File: src/rtl/vend_payout_ctrl.sv
// Vending payout controller: runs the product motor, then ejects change coins one at a time.
// Define PAYOUT_TIMEOUT_EN to add the acknowledge timeout and the sticky FAULT state.
module vend_payout_ctrl #(
   parameter int unsigned TIMEOUT = 255,
   parameter int unsigned PULSE_W = 2
) (
   input  logic       clk,
   input  logic       rst,
   input  logic       req,
   input  logic       vend,
   input  logic [1:0] change,
   input  logic       motor_done,
   input  logic       coin_sense,
   output logic       busy,
   output logic       motor_on,
   output logic       coin_pulse,
   output logic       done,
   output logic       fault,
   output logic [1:0] coins_paid
);

   if (TIMEOUT < 1 || TIMEOUT > 65535) begin : g_bad_timeout
      $error("vend_payout_ctrl: TIMEOUT must be 1..65535");
   end
   if (PULSE_W < 1 || PULSE_W > 15) begin : g_bad_pulse_w
      $error("vend_payout_ctrl: PULSE_W must be 1..15");
   end

   localparam logic [3:0] PULSE_LAST = 4'(PULSE_W - 1);

   typedef enum logic [2:0] {
      S_IDLE,
      S_MOTOR,
      S_COIN_DRV,
      S_COIN_WAIT,
      S_DONE
`ifdef PAYOUT_TIMEOUT_EN
      , S_FAULT
`endif
   } state_t;

   state_t     r_state;
   logic       r_busy;
   logic       r_motor_on;
   logic       r_coin_pulse;
   logic       r_done;
   logic [1:0] r_coins;
   logic [1:0] r_change;
   logic [3:0] r_pcnt;
   logic       r_sense_d;

   logic       w_sense_rise;
   logic [1:0] w_coins_nxt;

`ifdef PAYOUT_TIMEOUT_EN
   localparam logic [15:0] TMO_LAST = 16'(TIMEOUT - 1);
   logic [15:0] r_tmo;
   logic        r_fault;
   assign fault = r_fault;
`else
   assign fault = 1'b0;
`endif

   // Coins are only counted while waiting, so the edge register runs unconditionally.
   assign w_sense_rise = coin_sense & ~r_sense_d;
   assign w_coins_nxt  = r_coins + 2'd1;

   always_ff @(posedge clk or posedge rst) begin
      if (rst) begin
         r_state      <= S_IDLE;
         r_busy       <= 1'b0;
         r_motor_on   <= 1'b0;
         r_coin_pulse <= 1'b0;
         r_done       <= 1'b0;
         r_coins      <= 2'd0;
         r_change     <= 2'd0;
         r_pcnt       <= 4'd0;
         r_sense_d    <= 1'b0;
`ifdef PAYOUT_TIMEOUT_EN
         r_tmo        <= 16'd0;
         r_fault      <= 1'b0;
`endif
      end else begin
         r_sense_d <= coin_sense;
         r_done    <= 1'b0;
         case (r_state)
            S_IDLE: begin
               // busy is still high in the cycle done pulses; that cycle drops it instead of accepting.
               if (r_busy) begin
                  r_busy <= 1'b0;
               end else if (req) begin
                  r_busy   <= 1'b1;
                  r_change <= change;
                  r_coins  <= 2'd0;
                  if (vend) begin
                     r_state    <= S_MOTOR;
                     r_motor_on <= 1'b1;
`ifdef PAYOUT_TIMEOUT_EN
                     r_tmo      <= 16'd0;
`endif
                  end else if (change != 2'd0) begin
                     r_state      <= S_COIN_DRV;
                     r_coin_pulse <= 1'b1;
                     r_pcnt       <= PULSE_LAST;
                  end else begin
                     r_state <= S_DONE;
                  end
               end
            end

            S_MOTOR: begin
               if (motor_done) begin
                  r_motor_on <= 1'b0;
                  if (r_change != 2'd0) begin
                     r_state      <= S_COIN_DRV;
                     r_coin_pulse <= 1'b1;
                     r_pcnt       <= PULSE_LAST;
                  end else begin
                     r_state <= S_DONE;
                  end
               end
`ifdef PAYOUT_TIMEOUT_EN
               else if (r_tmo == TMO_LAST) begin
                  r_state    <= S_FAULT;
                  r_motor_on <= 1'b0;
                  r_fault    <= 1'b1;
               end else begin
                  r_tmo <= r_tmo + 16'd1;
               end
`endif
            end

            S_COIN_DRV: begin
               if (r_pcnt == 4'd0) begin
                  r_state      <= S_COIN_WAIT;
                  r_coin_pulse <= 1'b0;
`ifdef PAYOUT_TIMEOUT_EN
                  r_tmo        <= 16'd0;
`endif
               end else begin
                  r_pcnt <= r_pcnt - 4'd1;
               end
            end

            S_COIN_WAIT: begin
               // An ack seen in the same cycle the timer expires still counts as success.
               if (w_sense_rise) begin
                  r_coins <= w_coins_nxt;
                  if (w_coins_nxt < r_change) begin
                     r_state      <= S_COIN_DRV;
                     r_coin_pulse <= 1'b1;
                     r_pcnt       <= PULSE_LAST;
                  end else begin
                     r_state <= S_DONE;
                  end
               end
`ifdef PAYOUT_TIMEOUT_EN
               else if (r_tmo == TMO_LAST) begin
                  r_state <= S_FAULT;
                  r_fault <= 1'b1;
               end else begin
                  r_tmo <= r_tmo + 16'd1;
               end
`endif
            end

            S_DONE: begin
               r_done  <= 1'b1;
               r_state <= S_IDLE;
            end

`ifdef PAYOUT_TIMEOUT_EN
            S_FAULT: begin
               r_busy       <= 1'b1;
               r_fault      <= 1'b1;
               r_motor_on   <= 1'b0;
               r_coin_pulse <= 1'b0;
            end
`endif

            default: begin
               r_state      <= S_IDLE;
               r_busy       <= 1'b0;
               r_motor_on   <= 1'b0;
               r_coin_pulse <= 1'b0;
            end
         endcase
      end
   end

   assign busy       = r_busy;
   assign motor_on   = r_motor_on;
   assign coin_pulse = r_coin_pulse;
   assign done       = r_done;
   assign coins_paid = r_coins;

endmodule

File: config.mk
export PLATFORM = ihp-sg13g2
export DESIGN_NAME = vend_payout_ctrl
export DESIGN_NICKNAME = d
export VERILOG_FILES = /design/src/rtl/vend_payout_ctrl.sv
export SDC_FILE = /design/constraint.sdc
export NUM_CORES = 1
export LEC_CHECK = 0
export BUFFER_PORTS_ARGS = -buffer_cell sg13g2_buf_2
export CAP_MARGIN = 20
export CORE_MARGIN = 24
export CORE_UTILIZATION = 40
export CTS_CLUSTER_DIAMETER = 200
export DETAILED_ROUTE_END_ITERATION = 6
export SYNTH_ARGS = -nofsm -noshare
export SYNTH_HDL_FRONTEND = slang
export SYNTH_SLANG_ARGS = --single-unit
File: constraint.sdc
create_clock -name clk -period 1.5 [get_ports clk]
set_input_delay 0.15 -clock clk [delete_from_list [all_inputs] [get_ports clk]]
set_output_delay 0.15 -clock clk [all_outputs]
set_load 0.05 [all_outputs]
File: ihp-sg13g2_excerpts/config.mk
# Some lines of ihp-sg13g2/config.mk
# A value set with ?= is a default, which the design's own settings replace.
export DONT_USE_CELLS += \
sg13g2_lgcp_1 \
sg13g2_sighold \
sg13g2_slgcp_1 \
sg13g2_dfrbp_2
export CORE_MARGIN ?= 17.5
export PLACE_DENSITY ?= 0.65
export MIN_ROUTING_LAYER    ?= Metal2
export MAX_ROUTING_LAYER    ?= Metal5
File: ihp-sg13g2_excerpts/tech.lef
# Some lines of ihp-sg13g2/lef/sg13g2_tech.lef
LAYER Metal1
  TYPE ROUTING ;
  DIRECTION HORIZONTAL ;
  PITCH 0.42 ;
  WIDTH 0.16 ;
END Metal1
LAYER Metal2
  TYPE ROUTING ;
  DIRECTION VERTICAL ;
  PITCH 0.48 ;
  WIDTH 0.20 ;
END Metal2
LAYER Metal3
  TYPE ROUTING ;
  DIRECTION HORIZONTAL ;
  PITCH 0.42 ;
  WIDTH 0.20 ;
END Metal3
LAYER Metal4
  TYPE ROUTING ;
  DIRECTION VERTICAL ;
  PITCH 0.48 ;
  WIDTH 0.20 ;
END Metal4
LAYER Metal5
  TYPE ROUTING ;
  DIRECTION HORIZONTAL ;
  PITCH 0.42 ;
  WIDTH 0.20 ;
END Metal5
# Some lines of ihp-sg13g2/lef/sg13g2_stdcell.lef
SITE CoreSite
  CLASS CORE ;
  SIZE 0.48 BY 3.78 ;
END CoreSite
File: ihp-sg13g2_excerpts/setRC.tcl
# Some lines of ihp-sg13g2/setRC.tcl
# Resistance in kohm and capacitance in pF, per um of wire. Final timing uses extracted values instead.
set_layer_rc -layer Metal2 -resistance 2.53519E-03 -capacitance 1.69121E-04
set_layer_rc -layer Metal3 -resistance 1.54329E-03 -capacitance 1.82832E-04
set_layer_rc -layer Metal4 -resistance 6.31424E-04 -capacitance 1.66454E-04
set_layer_rc -layer Metal5 -resistance 6.84051E-04 -capacitance 8.57431E-05
set_wire_rc -signal -resistance 2.07259E-03 -capacitance 1.73072E-04
set_wire_rc -clock -resistance 2.48603E-03 -capacitance 1.44812E-04
File: ihp-sg13g2_excerpts/cells.lib
/* An excerpt, not the whole library; the values are those that the flow read. It holds, for a
   selection of cell families, the type with the most total area after synthesis of run 1. Some
   cells of the worst setup path after synthesis of run 1 are included. Some of that path's arcs
   have their delay table, with only the index points near the path's slews and loads. Where several
   tables fit an arc's edges, the slowest sets its delay; tables that set no delay on this path are
   left out. Everything else is left out. */
/* ihp-sg13g2/lib/sg13g2_stdcell_typ_1p20V_25C.lib */
library (sg13g2_stdcell_typ_1p20V_25C) {
  delay_model : table_lookup;
  capacitive_load_unit (1,pf);
  leakage_power_unit : "1pW";
  time_unit : "1ns";
  voltage_unit : "1V";
  nom_temperature : 25;
  nom_voltage : 1.2;
  operating_conditions (sg13g2_stdcell_typ_1p20V_25C) {
    process : 1;
    temperature : 25;
    voltage : 1.2;
  }
  lu_table_template (TIMING_DELAY_7x7ds1) {
    variable_1 : input_net_transition;
    variable_2 : total_output_net_capacitance;
  }
  cell (sg13g2_a21o_1) {
    area : 12.7008;
    pin (X) {
      direction : "output";
      function : "((A1*A2)+B1)";
      timing () {
        related_pin : "A2";
        timing_sense : positive_unate;
        timing_type : combinational;
        when : "!B1";
        cell_fall (TIMING_DELAY_7x7ds1) {
          index_1 ("0.0966, 0.174, 0.3294");
          index_2 ("0.001, 0.0234, 0.039");
          values ( \
            "0.131804, 0.196942, 0.23306", \
            "0.153553, 0.220067, 0.256482", \
            "0.18601, 0.25557, 0.292401" \
          );
        }
      }
    }
    pin (A1) {
      direction : "input";
      capacitance : 0.00271758;
    }
    pin (A2) {
      direction : "input";
      capacitance : 0.00280734;
    }
    pin (B1) {
      direction : "input";
      capacitance : 0.00263163;
    }
  }
  cell (sg13g2_dfrbpq_1) {
    area : 48.9888;
    cell_leakage_power : 510.516;
    pin (Q) {
      direction : "output";
      function : "IQ";
      timing () {
        related_pin : "CLK";
        timing_sense : non_unate;
        timing_type : rising_edge;
        cell_rise (TIMING_DELAY_7x7ds1) {
          index_1 ("0.0186, 0.0966, 0.174");
          index_2 ("0.0648, 0.108, 0.18");
          values ( \
            "0.336742, 0.456284, 0.655461", \
            "0.374646, 0.494267, 0.693571", \
            "0.400172, 0.519756, 0.718981" \
          );
        }
      }
    }
    pin (CLK) {
      direction : "input";
      capacitance : 0.00276968;
    }
    pin (D) {
      direction : "input";
      capacitance : 0.00141962;
    }
    pin (RESET_B) {
      direction : "input";
      capacitance : 0.00508666;
    }
    ff (IQ,IQN) {
      clear : "RESET_B'";
      clocked_on : "CLK";
      next_state : "D";
    }
  }
  cell (sg13g2_nand2b_1) {
    area : 9.072;
    cell_leakage_power : 128.618;
    pin (Y) {
      direction : "output";
      function : "!(!A_N*B)";
    }
    pin (A_N) {
      direction : "input";
      capacitance : 0.00224218;
    }
    pin (B) {
      direction : "input";
      capacitance : 0.00302537;
    }
  }
  cell (sg13g2_nand3_1) {
    area : 9.072;
    pin (Y) {
      direction : "output";
      function : "!(A*B*C)";
      timing () {
        related_pin : "A";
        timing_sense : negative_unate;
        timing_type : combinational;
        cell_fall (TIMING_DELAY_7x7ds1) {
          index_1 ("0.0966, 0.174, 0.3294");
          index_2 ("0.001, 0.0234");
          values ( \
            "0.0694206, 0.217081", \
            "0.0856332, 0.252329", \
            "0.108146, 0.311207" \
          );
        }
      }
    }
    pin (A) {
      direction : "input";
      capacitance : 0.00287977;
    }
    pin (B) {
      direction : "input";
      capacitance : 0.00300949;
    }
    pin (C) {
      direction : "input";
      capacitance : 0.00297917;
    }
  }
  cell (sg13g2_nor2b_1) {
    area : 9.072;
    pin (Y) {
      direction : "output";
      function : "!(A+!B_N)";
      timing () {
        related_pin : "A";
        timing_sense : negative_unate;
        timing_type : combinational;
        cell_fall (TIMING_DELAY_7x7ds1) {
          index_1 ("0.174, 0.3294, 0.6408");
          index_2 ("0.001, 0.0234, 0.039");
          values ( \
            "0.0544813, 0.15415, 0.198173", \
            "0.0687593, 0.205549, 0.262289", \
            "0.0872191, 0.280762, 0.358065" \
          );
        }
      }
    }
    pin (A) {
      direction : "input";
      capacitance : 0.00292348;
    }
    pin (B_N) {
      direction : "input";
      capacitance : 0.00226593;
    }
  }
  cell (sg13g2_o21ai_1) {
    area : 9.072;
    cell_leakage_power : 126.64;
    pin (Y) {
      direction : "output";
      function : "!((A1+A2)*B1)";
      timing () {
        related_pin : "A2";
        timing_sense : negative_unate;
        timing_type : combinational;
        cell_rise (TIMING_DELAY_7x7ds1) {
          index_1 ("0.0186, 0.0966, 0.174");
          index_2 ("0.001, 0.0234, 0.039");
          values ( \
            "0.0584838, 0.216364, 0.323736", \
            "0.0878974, 0.251992, 0.359716", \
            "0.108542, 0.286795, 0.394957" \
          );
        }
      }
    }
    pin (A1) {
      direction : "input";
      capacitance : 0.00337155;
    }
    pin (A2) {
      direction : "input";
      capacitance : 0.0033406;
    }
    pin (B1) {
      direction : "input";
      capacitance : 0.00320963;
    }
  }
}
* The excerpt's cells in the synthesized netlist of run 1
** Cells by type
- dfrbpq_1 :: number 16, area of all instances 783.8 sq um
- o21ai_1 :: number 15, area of all instances 136.1 sq um
- nand2b_1 :: number 9, area of all instances 81.6 sq um
- nand3_1 :: number 8, area of all instances 72.6 sq um
- nor2b_1 :: number 3, area of all instances 27.2 sq um
- a21o_1 :: number 2, area of all instances 25.4 sq um
- other types (17) :: number 46, area of all instances 464.3 sq um
- all cells :: number 99, area of all instances 1591.1 sq um

* Worst setup path after synthesis of run 1, arc by arc
Ideal clock, no wire load.
** Launch
- Path type :: register to register
- Launch clock arrival :: 0.0000 ns
** Arcs
- dfrbpq_1 :: arc CLK to Q, edge in and out rise to rise, slew at the input 0.0000 ns, output load 0.0648 pF, arc delay 0.3278 ns, arrival at the output 0.3278 ns
- nor2b_1 :: arc A to Y, edge in and out rise to fall, slew at the input 0.2691 ns, output load 0.0050 pF, arc delay 0.0852 ns, arrival at the output 0.4129 ns
- nand2b_1 :: arc A_N to Y, edge in and out fall to fall, slew at the input 0.0644 ns, output load 0.0063 pF, arc delay 0.1044 ns, arrival at the output 0.5173 ns
- o21ai_1 :: arc A2 to Y, edge in and out fall to rise, slew at the input 0.0534 ns, output load 0.0089 pF, arc delay 0.1282 ns, arrival at the output 0.6456 ns
- nand3_1 :: arc A to Y, edge in and out rise to fall, slew at the input 0.1265 ns, output load 0.0117 pF, arc delay 0.1499 ns, arrival at the output 0.7954 ns
- a21o_1 :: arc A2 to X, edge in and out fall to fall, slew at the input 0.1324 ns, output load 0.0014 pF, arc delay 0.1431 ns, arrival at the output 0.9386 ns
** End of the path
- Arrival :: 0.9386 ns
- Required time :: 1.3807 ns
- Slack :: 0.4421 ns

==> insert_results.sql, run 1 <==
INSERT INTO impl_metrics (metric_group, metric, value, unit) VALUES
('status', 'status', 'completed', ''),
('worst_setup_path', 'timing.critical_path.max_delay_family', 'simple AND/OR/NAND/NOR gates', ''),
('floorplanning', 'core-area', '3800', 'sq um'),
('worst_setup_path', 'timing.critical_path.slowest_stage_cell', 'dfrbpq_1', ''),
('yosys', 'ys_dominant_reg_cell', 'dfrbpq_1', ''),
('detailed_routing', 'vias', '741', ''),
('sta', 'timing.final.hold_violations', '0', ''),
('clock_network', 'ctsLongestPathBuffers', '2', ''),
('floorplanning', 'dieWidth', '111', 'microns'),
('yosys', 'synth-warning-count', '1', ''),
('placement', 'dp_hpwl', '2.07', 'mm'),
('sta', 'tns', '0', 'ps'),
('floorplanning', 'die_area', '12300', 'sq um'),
('global_routing', 'global_route_wire_length_before_repair', '4.39', 'mm'),
('worst_setup_path', 'setup.worst_path.start_class', 'register', ''),
('clock_network', 'ctsHoldBuffers', '0', ''),
('pwr', 'power_per_cell_area', '991', 'nW/um^2'),
('floorplanning', 'die_y', '111', 'microns'),
('pwr', 'irDropWorstVdd', '0.00468', 'V'),
('clock_network', 'cts_setup_buffers', '0', ''),
('sta', 'setup_viol', '0', ''),
('sta', 'slew-limit-headroom', '88.4', '%'),
('clock_network', 'worstSkewPairLatency', '190', 'ps'),
('detailed_routing', 'drt_pre_antenna_iters', '4', ''),
('yosys', 'avg_inst_size_synth', '16.1', 'sq um'),
('sta', 'hold_slack', '52.2', 'ps'),
('final_layout', 'antenna-diode-count', '0', ''),
('sta', 'max_freq', '873', 'MHz'),
('clock_network', 'clk_transition_reported_paths', '50', 'ps'),
('worst_setup_path', 'worstSetupPathDepth', '5', ''),
('final_layout', 'area_growth_syn_to_layout', '7.87', '%'),
('final_layout', 'fillerInstances', '242', ''),
('floorplanning', 'core.rowCount', '16', ''),
('yosys', 'syn_area', '1590', 'sq um'),
('yosys', 'post_synth_inst_count', '99', ''),
('global_routing', 'gr-total-overflow', '0', ''),
('clock_network', 'clock_sinks', '16', ''),
('sta', 'worst-slew-pin-transition', '290', 'ps'),
('floorplanning', 'io-pin-count', '15', ''),
('clock_network', 'cts-buffers-inserted', '5', ''),
('yosys', 'synthesis.nets', '107', ''),
('detailed_routing', 'detail_route.drc_violations', '0', ''),
('sta', 'report.final.slew_viol_count', '0', ''),
('worst_setup_path', 'cp_slowest_stage_delay', '260', 'ps'),
('worst_setup_path', 'timing.critical_path.fanout_max', '7', ''),
('final_layout', 'post_layout_util', '45.1', '%'),
('floorplanning', 'floorplan.initialDensity', '41.8', '%'),
('min_path', 'holdCritPathClass', 'input pin to register', ''),
('final_layout', 'layout-drive-gt1-share', '17.9', '%'),
('detailed_routing', 'wl_per_cell', '22.3', 'microns'),
('worst_setup_path', 'crit_required', '1570', 'ps'),
('worst_setup_path', 'reg2regPathDepth', '5', ''),
('yosys', 'synth.distinct_cells', '23', ''),
('detailed_routing', 'first_iter_violations', '93', ''),
('clock_network', 'postCtsResizedCells', '0', ''),
('worst_setup_path', 'critPathBufInv', '0', ''),
('yosys', 'ys_seq_area_share', '49.3', '%'),
('sta', 'fin_crit', '1150', 'ps'),
('clock_network', 'clock-root-buffer', 'buf_2', ''),
('sta', 'pins_over_their_fanout_limit', '0', ''),
('pwr', 'cellLeakagePower', '136', 'nW'),
('global_routing', 'grt_pass1_vias', '736', ''),
('yosys', 'yosys_register_bits', '16', ''),
('sta', 'setup_repair_after_global_routing_missed_its_margin', 'no', ''),
('floorplanning', 'tapCellCount', '0', ''),
('worst_setup_path', 'worst-endpoint-arrival', '1220', 'ps'),
('placement', 'gp_routability_congestion', '0.471', ''),
('global_routing', 'antenna_found_initial', '0', ''),
('detailed_routing', 'antenna_violating_nets_post_route', '0', ''),
('detailed_routing', 'detail_route.vias_per_cell', '6.33', ''),
('worst_setup_path', 'end_kind', 'register', ''),
('global_routing', 'globalRouteTotalUtil', '3.39', '%'),
('final_layout', 'nNetsFinal', '127', ''),
('pwr', 'report.power.total', '1.70', 'mW'),
('sta', 'clock_skew', '6.03', 'ps'),
('job', 'cap_violations', '0', ''),
('detailed_routing', 'finalWirelength', '2.61', 'mm'),
('clock_network', 'tritoncts', 'done', ''),
('worst_setup_path', 'criticalPathCategory', 'register to register', ''),
('min_path', 'whs_path_depth', '1', ''),
('worst_setup_path', 'crit_chain', 'nor2_2, a22oi_1, and2_1, nand3_1, a21o_1', ''),
('placement', 'portBuffers', '13', ''),
('clock_network', 'h-tree-depth', '2', ''),
('global_routing', 'grt_start_max_net_pins', '9', ''),
('sta', 'final.period_utilization', '76.3', '%');
-- logic make-up (layout without fill, tap and decap cells) --
| family | after synthesis | in the layout | synth area share, % |
|---|---|---|---|
| and+or+nand+nor | 39 | 39 | 22.6 |
| AOI/OAI and AO/OA | 29 | 29 | 17.8 |
| DFF | 16 | 16 | 49.3 |
| buffers and inverters | 11 | 29 | 6.50 |
| muxes | 3 | 3 | 3.42 |
| other | 1 | 1 | 0.456 |
-- metal layers --
| layer | vias to the layer above | track usage, % | wire length (microns) |
|---|---|---|---|
| Metal5 | - | 0 | 0 |
| Metal4 | 0 | 0 | 74 |
| Metal3 | 18 | 5.03 | 1160 |
| Metal2 | 331 | 9.02 | 1380 |
| Metal1 | 392 | - | - |
-- cells in the final DEF, fill, tap and decap left out, types with 2 or more instances in the layout --
cell / Yosys / layout
a21o_1: 2 / 2
a21oi_1: 7 / 7
a22oi_1: 4 / 4
and2_1: 4 / 4
buf_1: 2 / 3
buf_2: 0 / 18
dfrbpq_1: 16 / 16
inv_1: 8 / 8
mux2_1: 3 / 3
nand2_1: 4 / 4
nand2b_1: 9 / 9
nand3_1: 8 / 8
nor2_1: 3 / 3
nor2b_1: 3 / 3
o21ai_1: 15 / 15
or2_1: 3 / 3
-- worst reg2reg max path, stage delays in order, from the launching register on --
cell,delay (ps)
dfrbpq_1,260
nor2_2,110
a22oi_1,190
and2_1,150
nand3_1,170
a21o_1,170
-- final timing paths --
check	to	slack, ps	start
max in group asynchronous	r_state[0]	1050	rst
worst max register to register	r_pcnt[2]	350	r_state[0]
worst min-delay path	r_sense_d	50	coin_sense
worst max-delay path	r_pcnt[2]	350	r_state[0]
worst min register to register	coin_pulse	290	coin_pulse
min in group asynchronous	r_sense_d	410	rst
-- cells in the mapped netlist (3+ instances only) --
cell type | count | share of area (%)
dfrbpq_1 | 16 | 49
o21ai_1 | 15 | 8.6
nand2b_1 | 9 | 5.1
inv_1 | 8 | 2.7
nand3_1 | 8 | 4.6
a21oi_1 | 7 | 4.0
a22oi_1 | 4 | 2.7
and2_1 | 4 | 2.3
nand2_1 | 4 | 1.8
mux2_1 | 3 | 3.4
nor2_1 | 3 | 1.4
nor2b_1 | 3 | 1.7
or2_1 | 3 | 1.7
-- power by group --
part           switching [mW]  internal, mW  total, mW
logic                   0.396         0.273      0.669
clock network          0.0900        0.0657      0.156
registers              0.0887         0.788      0.876
-- registers in the layout, summed over array words and instances, names as in the netlist --
signal	flops
coin_pulse	1
r_change	2
busy	1
done	1
r_pcnt	4
coins_paid	2
motor_on	1
r_sense_d	1
r_state	3
-- per-stage QoR --
stage / std cells / setup WS (ps) / cell area (sq um)
2_1_floorplan: 99 / 442 / 1590
3_3_place_gp: 112 / 380 / 1670
3_5_place_dp: 112 / 378 / 1670
4_1_cts: 117 / 362 / 1720
5_1_grt: 117 / 248 / 1720
6_report: 117 / 355 / 1720
-- layout make-up --
type	count	area (sq um)	share of cell area (%)
timing repair buffer	16	140	8.14
tie	1	7.26	0.423
multi-input combinational	71	697	40.6
inverter	8	43.5	2.54
sequential	16	784	45.7
clock buffer	5	45.4	2.64
Note: power is estimated with default switching activity, not from simulation.
==> run 2, diff against run 1 <==
ABC_AREA = 1   (was default)
clock period = 0.9 ns   (was 1.5 ns; I/O delays follow)
==> insert_results.sql, run 2 <==
INSERT INTO impl_metrics (metric_group, metric, value, unit) VALUES
('status', 'status', 'finished with violations', ''),
('status', 'failed_checks', 'negative setup slack', ''),
('sta', 'hold_slack', '85.3', 'ps'),
('sta', 'setup_slack', '-17.3', 'ps'),
('global_routing', 'globalRouteTotalUtil', '3.94', '%'),
('yosys', 'netlist.area_leader.share', '45.4', '%'),
('detailed_routing', 'drt_pre_antenna_iters', '4', ''),
('placement', 'gp_routability_congestion', '0.452', ''),
('min_path', 'holdCritPathClass', 'input pin to register', ''),
('yosys', 'synth_area_leader_cell', 'dfrbpq_1', ''),
('clock_network', 'worstSkewPairLatency', '190', 'ps'),
('yosys', 'most_used_standard_cell_by_instance_count_after_synthesis', 'nand2_1', ''),
('sta', 'max_freq', '1090', 'MHz'),
('global_routing', 'gr-total-overflow', '0', ''),
('sta', 'pins_over_their_fanout_limit', '0', ''),
('yosys', 'synthesis.nets', '141', ''),
('global_routing', 'global_route_wire_length_before_repair', '5.48', 'mm'),
('worst_setup_path', 'crit_required', '980', 'ps'),
('final_layout', 'final_cell_mix', '29 x buf_1, 21 x nand2_1, 21 x buf_2', ''),
('final_layout', 'nNetsFinal', '190', ''),
('clock_network', 'clock_sinks', '16', ''),
('worst_setup_path', 'setup.worst_path.start_class', 'register', ''),
('yosys', 'syn_area', '1730', 'sq um'),
('sta', 'setup_viol', '4', ''),
('final_layout', 'layout-drive-gt1-share', '33.3', '%'),
('yosys', 'ys_seq_area_share', '45.4', '%'),
('floorplanning', 'core.rowCount', '16', ''),
('floorplanning', 'dieWidth', '114', 'microns'),
('worst_setup_path', 'worst-endpoint-arrival', '990', 'ps'),
('placement', 'placed_cells', '171', ''),
('yosys', 'synth.distinct_cells', '20', ''),
('sta', 'setup_repair_after_global_routing_missed_its_margin', 'yes', ''),
('placement', 'portBuffers', '13', ''),
('detailed_routing', 'antenna_violating_nets_post_route', '0', ''),
('floorplanning', 'core-area', '3950', 'sq um'),
('sta', 'worst-slew-pin-transition', '199', 'ps'),
('worst_setup_path', 'criticalPathCategory', 'register to register', ''),
('yosys', 'ys_dominant_reg_cell', 'dfrbpq_1', ''),
('final_layout', 'max_flop_register', 'r_pcnt', ''),
('pwr', 'cellLeakagePower', '118', 'nW'),
('worst_setup_path', 'end_kind', 'register', ''),
('final_layout', 'biggestRegsByFlops', 'r_pcnt: 4 flops, r_state: 3 flops', ''),
('yosys', 'yosys_register_bits', '16', ''),
('final_layout', 'antenna-diode-count', '0', ''),
('final_layout', 'final-instance-count-excl-fill', '183', ''),
('final_layout', 'post_layout_util', '56.3', '%'),
('detailed_routing', 'vias', '964', ''),
('sta', 'report.final.slew_viol_count', '0', ''),
('placement', 'dp_hpwl', '2.67', 'mm'),
('clock_network', 'ctsLongestPathBuffers', '2', ''),
('final_layout', 'fillerInstances', '237', ''),
('yosys', 'synth_common_cells', '29 x nand2_1, 19 x nor2_1, 18 x inv_1', ''),
('sta', 'slew-limit-headroom', '92.1', '%'),
('yosys', 'synth-warning-count', '1', ''),
('clock_network', 'clock-root-buffer', 'buf_2', ''),
('global_routing', 'grt_start_max_net_pins', '9', ''),
('final_layout', 'area_growth_syn_to_layout', '28.7', '%'),
('detailed_routing', 'detail_route.drc_violations', '0', ''),
('global_routing', 'grt_pass1_vias', '1017', ''),
('clock_network', 'h-tree-depth', '2', ''),
('job', 'cap_violations', '0', ''),
('detailed_routing', 'first_iter_violations', '79', ''),
('clock_network', 'cts-buffers-inserted', '5', ''),
('floorplanning', 'tapCellCount', '0', ''),
('clock_network', 'clk_transition_reported_paths', '60', 'ps'),
('final_layout', 'layout_commonest_cell', 'buf_1', ''),
('clock_network', 'tritoncts', 'done', ''),
('detailed_routing', 'wl_per_cell', '18.8', 'microns'),
('floorplanning', 'die_area', '12900', 'sq um'),
('detailed_routing', 'finalWirelength', '3.44', 'mm'),
('floorplanning', 'floorplan.initialDensity', '43.7', '%'),
('pwr', 'irDropWorstVdd', '0.0200', 'V'),
('global_routing', 'antenna_found_initial', '0', ''),
('floorplanning', 'io-pin-count', '15', ''),
('floorplanning', 'die_y', '114', 'microns'),
('pwr', 'power_per_cell_area', '1690', 'nW/um^2'),
('sta', 'timing.final.hold_violations', '0', ''),
('detailed_routing', 'detail_route.vias_per_cell', '5.27', ''),
('final_layout', 'largest_reg_flops', '4', ''),
('sta', 'final.period_utilization', '102', '%'),
('yosys', 'avg_inst_size_synth', '13.0', 'sq um'),
('worst_setup_path', 'worst-r2r-setup-slack', '-20', 'ps'),
('yosys', 'post_synth_inst_count', '133', ''),
('sta', 'clock_skew', '9.63', 'ps'),
('sta', 'fin_crit', '917', 'ps'),
('yosys', 'netlist_top_cells_area', 'dfrbpq_1 45%, nand2_1 12%, nor2_1 8.0%', ''),
('worst_setup_path', 'timing.critical_path.fanout_max', '4', '');
run 2: cell count changes in the layout (fill, tap and decap cells not counted), sizes merged, moves of 4 or more:
cell / before / now
nand2b: 9 / 1
o21ai: 15 / 8
buf: 21 / 50
inv: 8 / 20
nand2: 4 / 33
and2: 5 / 0
nor2: 4 / 24
a22oi: 4 / 0
run 2: cell type report:
| cell class | count | area [sq um] | area share (%) |
|---|---|---|---|
| Timing Repair Buffer | 43 | 350 | 15.8 |
| Inverter | 20 | 120 | 5.39 |
| Tie cell | 1 | 7.26 | 0.327 |
| Sequential cell | 16 | 798 | 35.9 |
| Multi-Input combinational cell | 95 | 878 | 39.5 |
| Clock buffer | 8 | 67.1 | 3.02 |
run 2: routing by layer:
metal	routed length [microns]	part of all wire [%]	global-route usage, %
Metal2	1680	49	9.22
Metal3	1650	48	6.80
Metal4	112	3.3	0
Metal5	0	0	0
run 2: stage by stage:
| step | setup WS (ps) | instance area, sq um | setup TNS, ps | power, mW |
|---|---|---|---|---|
| 2_1_floorplan | 20.8 | 1730 | 0 | 2.66 |
| 3_3_place_gp | -13.7 | 2040 | -27.0 | 3.19 |
| 3_5_place_dp | -63.6 | 2040 | -464 | 3.23 |
| 4_1_cts | -5.07 | 2180 | -9.36 | 3.66 |
| 5_1_grt | -107 | 2220 | -937 | 4.04 |
| 6_report | -17.3 | 2220 | -42.1 | 3.75 |
run 2: power by group:
group	total [mW]	internal, mW	switching [mW]
Sequential	1.51	1.38	0.133
Clock	0.308	0.147	0.160
Combinational	1.93	0.726	1.20
run 2: worst paths after layout:
check,from,end,cells past startpoint
min in group asynchronous,rst,r_pcnt[3],2
setup reg to reg,r_state[0],r_pcnt[1],8
max in group asynchronous,rst,motor_on,3
setup / recovery,r_state[0],r_pcnt[1],8
hold reg to reg,coin_pulse,coin_pulse,2
hold / removal,change[1],r_change[1],3
run 2: critical path, stage by stage (launching register included):
cell      delay [ps]
dfrbpq_2         210
inv_2             30
nor2_1            40
nand3_1           50
nand2_2           90
nor3_2           170
nand2_2          110
nand2_1           50
nand2_1           50
run 2: cells by family (layout without fill, tap and decap cells):
group	count (synthesis)	in the layout	synth area share, %
buffers and inverters	21	71	7.15
xor gates and xnor gates	1	1	0.841
DFF	16	16	45.4
AOI/OAI and AO/OA	18	18	9.46
other	1	1	0.421
and+or+nand+nor	76	76	36.7
run 2: what timing repair did:
| item | CTS | global route |
|---|---|---|
| hold buffers | 1 | 0 |
| gates cloned | 0 | 0 |
| setup endpoints to repair | 11 | 14 |
| gates resized for setup | 12 | 12 |
| setup buffers | 3 | 0 |
| hold endpoints to repair | 1 | 0 |
| pin swaps | 4 | 4 |
==> run 3, diff against run 2 <==
SKIP_CTS_REPAIR_TIMING = 1   (was default)
==> insert_results.sql, run 3 (synthesis results as in run 2) <==
INSERT INTO impl_metrics (metric_group, metric, value, unit) VALUES
('status', 'status', 'finished with violations', ''),
('status', 'failed_checks', 'negative setup slack', ''),
('final_layout', 'largest_reg_flops', '4', ''),
('pwr', 'power.share.sequential', '40.0', '%'),
('worst_setup_path', 'timing.critical_path.fanout_max', '4', ''),
('pwr', 'clock_power_share', '8.1', '%'),
('clock_network', 'clock_sinks', '16', ''),
('floorplanning', 'die_y', '114', 'microns'),
('worst_setup_path', 'worst_r2r_endpoint', 'coins_paid[1]', ''),
('global_routing', 'antenna_found_initial', '0', ''),
('worst_setup_path', 'reg2regPathDepth', '8', ''),
('detailed_routing', 'drt_pre_antenna_iters', '4', ''),
('detailed_routing', 'detail_route.drc_violations', '0', ''),
('detailed_routing', 'antenna_violating_nets_post_route', '0', ''),
('final_layout', 'layout_commonest_cell', 'buf_1', ''),
('sta', 'setup_viol', '5', ''),
('pwr', 'switchingPower', '1.50', 'mW'),
('sta', 'max_freq', '1080', 'MHz'),
('pwr', 'irDropWorstVdd', '0.0194', 'V'),
('clock_network', 'clock-root-buffer', 'buf_2', ''),
('worst_setup_path', 'worst-endpoint-arrival', '990', 'ps'),
('clock_network', 'clk_transition_reported_paths', '50', 'ps'),
('detailed_routing', 'finalWirelength', '3.42', 'mm'),
('detailed_routing', 'first_iter_violations', '61', ''),
('job', 'cap_violations', '0', ''),
('final_layout', 'final_cell_mix', '27 x buf_1, 21 x nand2_1, 21 x buf_2', ''),
('placement', 'detailed_place.area', '2040', 'sq um'),
('final_layout', 'post_layout_util', '56.8', '%'),
('sta', 'setup_slack', '-24.5', 'ps'),
('min_path', 'holdCritPathClass', 'input pin to register', ''),
('clock_network', 'tritoncts', 'done', ''),
('worst_setup_path', 'worst-r2r-setup-slack', '-20', 'ps'),
('sta', 'worst-slew-pin-transition', '199', 'ps'),
('floorplanning', 'floorplan.initialDensity', '43.7', '%'),
('detailed_routing', 'detail_route.vias_per_cell', '5.30', ''),
('final_layout', 'biggestRegsByFlops', 'r_pcnt: 4 flops, r_state: 3 flops', ''),
('pwr', 'report.power.total', '3.76', 'mW'),
('placement', 'portBuffers', '13', ''),
('min_path', 'whs_path_depth', '3', ''),
('pwr', 'cellLeakagePower', '116', 'nW'),
('clock_network', 'h-tree-depth', '2', ''),
('worst_setup_path', 'setup.worst_path.start_class', 'register', ''),
('worst_setup_path', 'setup.worst_path.start', 'r_state[1]', ''),
('min_path', 'worstHoldStart', 'change[1]', ''),
('placement', 'dp_hpwl', '2.67', 'mm'),
('floorplanning', 'core.rowCount', '16', ''),
('placement', 'gp_routability_congestion', '0.452', ''),
('global_routing', 'grt_start_max_net_pins', '9', ''),
('pwr', 'swShare', '40.0', '%'),
('worst_setup_path', 'criticalPathCategory', 'register to register', ''),
('floorplanning', 'core-area', '3950', 'sq um'),
('sta', 'setup_repair_after_global_routing_missed_its_margin', 'yes', ''),
('floorplanning', 'die_area', '12900', 'sq um'),
('final_layout', 'nNetsFinal', '189', ''),
('final_layout', 'antenna-diode-count', '0', ''),
('sta', 'pins_over_their_fanout_limit', '0', ''),
('worst_setup_path', 'worstReg2RegStart', 'r_state[1]', ''),
('detailed_routing', 'vias', '964', ''),
('pwr', 'p_comb_share', '51.8', '%'),
('floorplanning', 'io-pin-count', '15', ''),
('pwr', 'intPower', '2.25', 'mW'),
('sta', 'slew-limit-headroom', '92.1', '%'),
('detailed_routing', 'wl_per_cell', '18.8', 'microns'),
('clock_network', 'cts-buffers-inserted', '5', ''),
('global_routing', 'globalRouteTotalUtil', '3.78', '%'),
('clock_network', 'ctsLongestPathBuffers', '2', ''),
('floorplanning', 'dieWidth', '114', 'microns'),
('sta', 'timing.final.hold_violations', '0', ''),
('pwr', 'power_per_cell_area', '1670', 'nW/um^2'),
('global_routing', 'global_route_wire_length_before_repair', '5.21', 'mm'),
('min_path', 'whs_endpoint', 'r_change[1]', ''),
('worst_setup_path', 'end_kind', 'register', ''),
('final_layout', 'final_area', '2240', 'sq um'),
('sta', 'final.period_utilization', '103', '%'),
('final_layout', 'layout-drive-gt1-share', '34.6', '%'),
('sta', 'report.final.slew_viol_count', '0', ''),
('global_routing', 'gr-total-overflow', '0', ''),
('final_layout', 'fillerInstances', '236', ''),
('clock_network', 'worstSkewPairLatency', '190', 'ps'),
('sta', 'clock_skew', '9.97', 'ps'),
('worst_setup_path', 'crit_required', '960', 'ps'),
('final_layout', 'max_flop_register', 'r_pcnt', ''),
('global_routing', 'grt_pass1_vias', '980', ''),
('floorplanning', 'tapCellCount', '0', ''),
('sta', 'hold_slack', '85.8', 'ps'),
('final_layout', 'area_growth_syn_to_layout', '30.1', '%'),
('sta', 'fin_crit', '924', 'ps');
## run 3: cell types whose count changed in the layout (fill, tap and decap cells not counted)
cell and delta:
a21oi_1 -1, dfrbpq_1 +1, dfrbpq_2 -1, nor3_2 +1, buf_1 -2, buf_8 +1
inv_4 +1, inv_2 -1, nor3_1 -1, a21oi_2 +1
## run 3: routing by layer
metal   global-route usage (%)  wire (microns)  up-vias
Metal2                    8.62            1680      428
Metal1                       -               -      522
Metal3                    6.69            1660       12
Metal4                       0              74        2
Metal5                       0               6        -
## run 3: cell type report
cell class / count / area, sq um / area share, %
sequential: 16 / 797 / 35.5
inverter: 20 / 123 / 5.50
tie: 1 / 7.26 / 0.323
clock buffer: 8 / 67.1 / 2.99
timing repair buffer: 42 / 359 / 16.0
multi-input combinational: 95 / 891 / 39.7
## run 3: power groups by stage
stage	clock network [mW]	registers [mW]	logic (mW)
floorplan	0	1.66	0.992
global placement	0	1.49	1.70
detailed placement	0	1.50	1.73
CTS	0.319	1.49	1.73
global route	0.348	1.53	2.17
finish	0.306	1.50	1.95
## run 3: worst max path at each step
stage | end | slack, ps | cells after the start
6_report | coins_paid[1] | -20 | 8
5_1_grt | r_pcnt[1] | -100 | 9
4_1_cts | r_state[0] | -70 | 8
3_5_place_dp | r_pcnt[1] | -60 | 9
3_3_place_gp | r_pcnt[3] | -10 | 9
2_1_floorplan | r_pcnt[0] | 20 | 9
## run 3: per-stage QoR
step | setup TNS (ps) | worst slack [ps] | instances
2_1_floorplan | 0 | 20.8 | 133
6_report | -80.8 | -24.5 | 182
3_3_place_gp | -27.0 | -13.7 | 171
5_1_grt | -902 | -105 | 182
4_1_cts | -578 | -68.6 | 179
3_5_place_dp | -464 | -63.6 | 171
## run 3: worst max-delay path, cell delays in order (launching register included)
cell and delay [ps]:
dfrbpq_2 210, nor2_2 90, nand2_2 80, buf_1 80, o21ai_1 110, nand2_2 70
nor2_2 70, nor2_1 40, nor2_1 50
